## src/rtl/seq_generator.sv

```systemverilog
// Serial pattern transmitter: shifts a latched WIDTH-bit pattern out MSB-first, repeat_cnt+1 frames, GAP idle cycles between.
// Latency: accept at edge k puts the first bit on x in cycle k+1; done pulses the cycle after the final bit.
// Backpressure: none downstream; upstream start is only accepted while ready (IDLE); abort cancels an active transfer.
module seq_generator #(
    parameter int WIDTH = 4,
    parameter int CNT_W = 4,
    parameter int GAP   = 1
) (
    input  logic             clk,
    input  logic             reset,
    input  logic             start,
    input  logic [WIDTH-1:0] pattern,
    input  logic [CNT_W-1:0] repeat_cnt,
    input  logic             abort,
    output logic             ready,
    output logic             x,
    output logic             x_valid,
    output logic             last,
    output logic             done
);

    localparam logic [1:0] S_IDLE  = 2'd0;
    localparam logic [1:0] S_SHIFT = 2'd1;
    localparam logic [1:0] S_GAP   = 2'd2;

    localparam int              BW       = $clog2(WIDTH);
    localparam logic [BW-1:0]   BIT_LAST = BW'(WIDTH - 1);
    localparam logic [BW-1:0]   BIT_PEN  = BW'(WIDTH - 2);

    logic [1:0]       state;
    logic [WIDTH-1:0] pat_q;      // latched pattern, used to reload each frame
    logic [WIDTH-1:0] shreg;      // remaining bits of the current frame, next bit at MSB
    logic [BW-1:0]    bit_cnt;    // index of the bit currently on x within the frame
    logic [CNT_W-1:0] frame_cnt;  // frames still to send after the current one
    logic             gap_end;    // final idle cycle of the inter-frame gap

    assign ready = (state == S_IDLE);

    generate
        if (GAP > 0) begin : g_gap
            localparam int GW = $clog2(GAP + 1);
            logic [GW-1:0] gap_cnt;

            assign gap_end = (gap_cnt == GW'(GAP - 1));

            // Count idle cycles while in GAP; cleared whenever GAP is left or not yet entered.
            always_ff @(posedge clk or posedge reset) begin
                if (reset) begin
                    gap_cnt <= '0;
                end else if (state == S_GAP && !abort && !gap_end) begin
                    gap_cnt <= gap_cnt + 1'b1;
                end else begin
                    gap_cnt <= '0;
                end
            end
        end else begin : g_no_gap
            // GAP state is never entered in this build.
            assign gap_end = 1'b1;
        end
    endgenerate

    // Transfer FSM with registered serial outputs; abort takes priority over frame completion.
    always_ff @(posedge clk or posedge reset) begin
        if (reset) begin
            state     <= S_IDLE;
            pat_q     <= '0;
            shreg     <= '0;
            bit_cnt   <= '0;
            frame_cnt <= '0;
            x         <= 1'b0;
            x_valid   <= 1'b0;
            last      <= 1'b0;
            done      <= 1'b0;
        end else begin
            done <= 1'b0;
            case (state)
                S_IDLE: begin
                    if (start) begin
                        pat_q     <= pattern;
                        frame_cnt <= repeat_cnt;
                        x         <= pattern[WIDTH-1];
                        x_valid   <= 1'b1;
                        last      <= 1'b0;
                        shreg     <= {pattern[WIDTH-2:0], 1'b0};
                        bit_cnt   <= '0;
                        state     <= S_SHIFT;
                    end
                end

                S_SHIFT: begin
                    if (abort) begin
                        state   <= S_IDLE;
                        x       <= 1'b0;
                        x_valid <= 1'b0;
                        last    <= 1'b0;
                    end else if (bit_cnt == BIT_LAST) begin
                        if (frame_cnt == '0) begin
                            state   <= S_IDLE;
                            x       <= 1'b0;
                            x_valid <= 1'b0;
                            last    <= 1'b0;
                            done    <= 1'b1;
                        end else begin
                            frame_cnt <= frame_cnt - 1'b1;
                            bit_cnt   <= '0;
                            if (GAP > 0) begin
                                state   <= S_GAP;
                                x       <= 1'b0;
                                x_valid <= 1'b0;
                                last    <= 1'b0;
                            end else begin
                                // Next frame starts with no bubble.
                                x       <= pat_q[WIDTH-1];
                                x_valid <= 1'b1;
                                last    <= 1'b0;
                                shreg   <= {pat_q[WIDTH-2:0], 1'b0};
                            end
                        end
                    end else begin
                        x       <= shreg[WIDTH-1];
                        shreg   <= {shreg[WIDTH-2:0], 1'b0};
                        bit_cnt <= bit_cnt + 1'b1;
                        last    <= (bit_cnt == BIT_PEN);
                    end
                end

                S_GAP: begin
                    if (abort) begin
                        state <= S_IDLE;
                    end else if (gap_end) begin
                        state   <= S_SHIFT;
                        x       <= pat_q[WIDTH-1];
                        x_valid <= 1'b1;
                        last    <= 1'b0;
                        shreg   <= {pat_q[WIDTH-2:0], 1'b0};
                        bit_cnt <= '0;
                    end
                end

                default: begin
                    state   <= S_IDLE;
                    x       <= 1'b0;
                    x_valid <= 1'b0;
                    last    <= 1'b0;
                end
            endcase
        end
    end

endmodule

```

## config.mk

```make
export PLATFORM = ihp-sg13g2
export DESIGN_NAME = seq_generator
export DESIGN_NICKNAME = d
export VERILOG_FILES = /design/src/rtl/seq_generator.sv
export SDC_FILE = /design/constraint.sdc
export NUM_CORES = 1
export LEC_CHECK = 0
export BUFFER_PORTS_ARGS = -buffer_cell sg13g2_buf_2
export CORE_ASPECT_RATIO = 1.1
export CORE_MARGIN = 24
export CORE_UTILIZATION = 45
export DETAILED_ROUTE_END_ITERATION = 6
export GPL_TIMING_DRIVEN = 0
export PLACE_DENSITY = 0.66
export REMOVE_ABC_BUFFERS = 1
export SYNTH_ARGS = -nofsm -noshare
export SYNTH_HDL_FRONTEND = slang
export SYNTH_SLANG_ARGS = --single-unit
```

## constraint.sdc

```tcl
create_clock -name clk -period 1.1 [get_ports clk]
set_input_delay 0.22 -clock clk [delete_from_list [all_inputs] [get_ports clk]]
set_output_delay 0.22 -clock clk [all_outputs]
set_load 0.03 [all_outputs]
```

Yosys cells after proc, flatten, opt, wreduce, memory -nomap -nowiden --
Index checks and enable logic that the tools add are counted.
Word-level totals: memories 0, RAM bits 0, word-level logic and storage cells 89, bits in registers 21, output and inout bits 5, bits in read-only memories 0, bits in latches 0, bits of input ports 12
Operators by class: order comparisons 0, equality and inequality tests 14, shifts and indexed selects 0, add/subtract/negate cells 3, reductions and logical operators 14, muxes and demuxes 48, bitwise logic cells 0, $mul 0, div/mod/pow operators 0
Operators by type and width (count):
- two-way mux 4 bit | 9
- two-way mux 2 bit | 12
- two-way mux 1 bit | 20
- != test 2 bit (second input constant) | 7
- case mux 2 bit (3 select lines) | 2
- case mux 4 bit (3 select lines) | 1
- AND reduction 6 bit | 2
- != test 3 bit (second input constant) | 3
- case mux 1 bit (3 select lines) | 3
- case mux 4 bit (2 select lines) | 1
- == test 2 bit (second input constant) | 3
- AND reduction 3 bit | 2
- AND reduction 5 bit | 1
- logical NOT 4 bit | 1
- AND reduction 4 bit | 1
- subtractor 4 x 1 -> 4 bit (second input constant) | 1
- nonzero test 3 bit | 1
- adder 2 x 1 -> 2 bit (second input constant) | 1
- == test 2 x 1 -> 1 bit (second input constant) | 1
- logical AND 1 bit | 2
- logical NOT 2 bit | 1
- AND reduction 2 bit | 1
- nonzero test 2 bit | 1
- adder 1 bit (second input constant) | 1
- logical NOT 1 bit | 1

Logic depth before layout (Yosys ltp) --
depth in word-level cells 5, depth in mapped cells 6

Worst setup path before layout --
Ideal clock, no wire load.
path type register to register, from register state[0], to register pat_q[3], cell stages (with the launch flop) 5, arrival 848 ps, setup slack 134 ps, library setup time 118 ps, cell sequence dfrbpq_1 -> buf_16 -> nor2_1 -> nand2_2 -> mux2_1
On the way: word-level cells in the longest chain between the ends 2
RTL lines:
- start: declaration | line 30 | logic [1:0] state;
- start signal: assignment | line 65 | state <= S_IDLE;
- start signal: assignment | line 86 | state <= S_SHIFT;
- start signal: assignment | line 92 | state <= S_IDLE;
- logical NOT 2 bit
- net ready | line 15 | output logic ready,
- AND reduction 2 bit (no source line)
- end signal: assignment | line 79 | pat_q <= pattern;
- end: declaration | line 31 | logic [WIDTH-1:0] pat_q;
The timed path passes the listed nets, and every way through them passes these cells. A chain may end at the register's enable or synchronous reset.

Worst setup path after layout --
from register state[0], to register frame_cnt[1]
On the way: word-level cells in the longest chain between the ends 3, elaborated cells between the ends (all ways) 9, those cells by class eq/ne: 5; mux: 1; reduce/logical: 3
RTL lines:
- == test 2 x 1 -> 1 bit / logical NOT 2 bit (equally long branches) | line 76 | case (state)
- != test 2 bit (no source line) / nonzero test 2 bit (equally long branches)
- AND reduction 5 bit (no source line)
- end signal: assignment | line 80 | frame_cnt <= repeat_cnt;
- end signal: assignment | line 104 | frame_cnt <= frame_cnt - 1'b1;
- end: declaration | line 34 | logic [CNT_W-1:0] frame_cnt;
Parallel ways exist; a longest one is shown, timed or not.

==> summary.txt <==
Outcome
  – Outcome: complete, no violations

Setup path
  – Critical path data arrival time: 1.11 ns
  – Ordered list of cells on the worst path: buf_4, buf_8, nor2b_2, mux2_1, nor4_2, a21oi_1
  – Reg2Reg Depth: 6
  – Critical path destination: frame_cnt[1]$_DFFE_PP0P_
  – WP data required: 1.18 ns
  – CP Max Fanout: 8
  – Crit Path Class: reg2reg
  – Slowest cell on the critical path: dfrbpq_2
  – Crit path from: state[0]$_DFFE_PP0P_
  – R2r setup slk: 0.07 ns
  – Crit. End Element: register
  – Max incr delay on CP: 0.21 ns
  – RR Startpoint: state[0]$_DFFE_PP0P_
  – Worst r2r dst: frame_cnt[1]$_DFFE_PP0P_
  – Setup crit start kind: register

Finish
  – Fill cell count: 236
  – Diodes inserted: 0
  – Final layout net count: 158
  – Footprint of the multi-input gates: 929.0 um^2
  – Layout cell share with drive strength beyond 1: 27.59%
  – Layout area overhead: 10.80%
  – Final core occ: 54.86%
  – FF+latch area: 934.4 um^2
  – Post-layout instance area: 2234 um^2

Timing
  – Measured slew at the worst slew-check pin: 0.2975 ns
  – Crit share post-route: 94.06%
  – Minimum clock period: 1.035 ns
  – Achievable Freq: 966.6 MHz
  – Max-fanout violation count: 0
  – RSZ-0062 raised after global routing: no
  – Final hold viol count: 0
  – Final setup fails: 0
  – Worst Skew: 0.008198 ns
  – Slew margin rel.: 88.14%
  – Pins Over Slew Limit: 0

Placement
  – Port Buffers: 16
  – Routability-driven placement congestion ratio: 0.4788
  – Cell Area, Placed: 2103 um^2
  – DP Wirelength: 2679 um

Drt
  – DRT iter0 DRCs: 54
  – Vias/cell: 6.241
  – DRT Wirelength: 3450 um
  – Post-DRT Antenna Nets: 0
  – DR DRC count: 0
  – Vias: 905
  – Routed length per instance: 23.79 um
  – DRT Pass-1 Iters: 4

Synth
  – Syn Area/Cell: 17.38 um^2
  – Sequential-to-total area share from yosys stat: 46.18%
  – Synth unique cells: 28
  – Top cell type by total area after synthesis: dfrbpq_1
  – Post-Syn Instances: 116
  – Post-Syn Area: 2016 um^2
  – Synth warnings: 1
  – Synth Register Bits: 19
  – Synth top area cells: dfrbpq_1 (46%), mux2_1 (9.9%), a21oi_1 (5.9%)
  – Synth top area share: 46.18%
  – Top-count cell post-synth: dfrbpq_1
  – Synth Flop Type: dfrbpq_1
  – Commonest cells post-synth: dfrbpq_1 (19), a21oi_1 (13), inv_1 (11), mux2_1 (11)

Die
  – Width of the die: 111.8 um
  – Effective utilization at floorplan: 49.51%
  – Number of core rows: 17
  – Die height: 118.2 um
  – I/O pin total: 17
  – Die Area: 13220 um^2
  – Tap Cells: 0
  – Core Region: 4072 um^2

Power and ir drop
  – Max IR drop VDD: 0.007707 V
  – Leak: 124.9 nW
  – Pwr dens: 1094 nW/um^2

Global route
  – Total congestion overflow: 0
  – Initial antenna violation count: 0
  – Largest net degree at the start of global routing: 9
  – Vias in the first global route: 922
  – All-Layer GR Usage: 4.023%
  – First-pass GRT wire length: 5724 um

CTS
  – Clock latency on the worst-skew pair: 0.19 ns
  – CTS buffer count: 5
  – # hold bufs at CTS: 0
  – # clock sinks: 19
  – Clock buffer depth: 2
  – CTS clk-pin slew, worst paths: 0.06 ns
  – # H-tree levels: 2
  – Root Buffer Master: buf_2
  – CTS tree: built

Hold path
  – Hold Path Depth: 3
  – Hold Crit Class: in2reg

Flow run
  – Maximum Capacitance Violations: 0
## metal layers
metal	GRT usage, %	vias up	routed length (um)
Metal4	0	0	58
Metal3	6.370	14	1546
Metal5	0	-	0
Metal1	-	480	-
Metal2	10.15	411	1845
## cell type report
class	instances	share of cell area, %
Inverter	11	2.681
Clock buffer	5	2.031
Clock inverter	1	0.2437
Multi-Input combinational cell	82	41.59
Timing Repair Buffer	27	11.62
Sequential cell	19	41.84
## worst min-delay path by stage
stage | from | endpoint | slack (ns)
global placement | x_valid$_DFFE_PP0P_ | x_valid$_DFFE_PP0P_ | 0.28
global route | repeat_cnt[3] | frame_cnt[3]$_DFFE_PP0P_ | 0.18
floorplan | abort | state[1]$_DFFE_PP0P_ | 0.28
detailed placement | x_valid$_DFFE_PP0P_ | x_valid$_DFFE_PP0P_ | 0.28
CTS | repeat_cnt[3] | frame_cnt[3]$_DFFE_PP0P_ | 0.19
finish | repeat_cnt[3] | frame_cnt[3]$_DFFE_PP0P_ | 0.20
## stage by stage
stage / worst slack (ns) / hold slack, ns / cells / power (mW) / TNS, ns
finish: 0.06539 / 0.1978 / 145 / 2.443 / 0
global route: 0.01681 / 0.1818 / 145 / 2.599 / 0
CTS: 0.005653 / 0.1895 / 144 / 2.430 / 0
detailed placement: -0.1704 / 0.2791 / 137 / 2.148 / -1.257
global placement: -0.06652 / 0.2775 / 128 / 2.111 / -0.2108
floorplan: 0.02824 / 0.2807 / 112 / 1.941 / 0
## logic make-up after synthesis
group / Yosys count / synth area share [%]
flops: 19 / 46.18
mux: 11 / 9.902
simple gates: 45 / 22.59
buf+inv: 15 / 9.092
compound gates: 26 / 12.23
## sequential cells by signal (all words and copies together), names as in the netlist
name and count:
frame_cnt 4, state 2, x 1, last 1
bit_cnt 2, pat_q 4, done 1, shreg 3
x_valid 1
## what timing repair did
item / CTS / global route
pin swaps: 1 / 3
endpoints found under the setup margin: 14 / 12
setup buffers: 2 / 1
gates resized for setup: 10 / 4
gates cloned: 0 / 0
## placed cells by master, fill, tap and decap left out
cell	n
nor3_2	2
nor2_1	7
nand2b_2	2
nand2b_1	7
mux2_1	11
dfrbpq_2	2
nor2b_1	1
buf_8	1
and3_1	1
nand2_2	1
or2_1	1
nor4_2	3
buf_1	6
nand3_1	1
nor2b_2	1
nor3_1	3
nor4_1	3
nor2_2	2
nand4_1	2
a21oi_1	12
inv_1	12
o21ai_1	8
dfrbpq_1	17
and2_1	3
nand3b_1	1
buf_2	23
nand2_1	4
a21oi_2	1
buf_4	2
a22oi_1	4
a21o_1	1
## worst max-delay path: cells and delay by family, from the launching register on
| family | cells | cell delay, ns |
|---|---|---|
| simple gates | 2 | 0.25 |
| flops | 1 | 0.21 |
| buf+inv | 2 | 0.21 |
| mux | 1 | 0.20 |
| compound gates | 1 | 0.05 |
## report_power, final
group,switching (mW),internal [mW]
sequential,0.131,1.31
combinational,0.394,0.370
clock,0.148,0.0931
(Power assumes the default switching activity.)
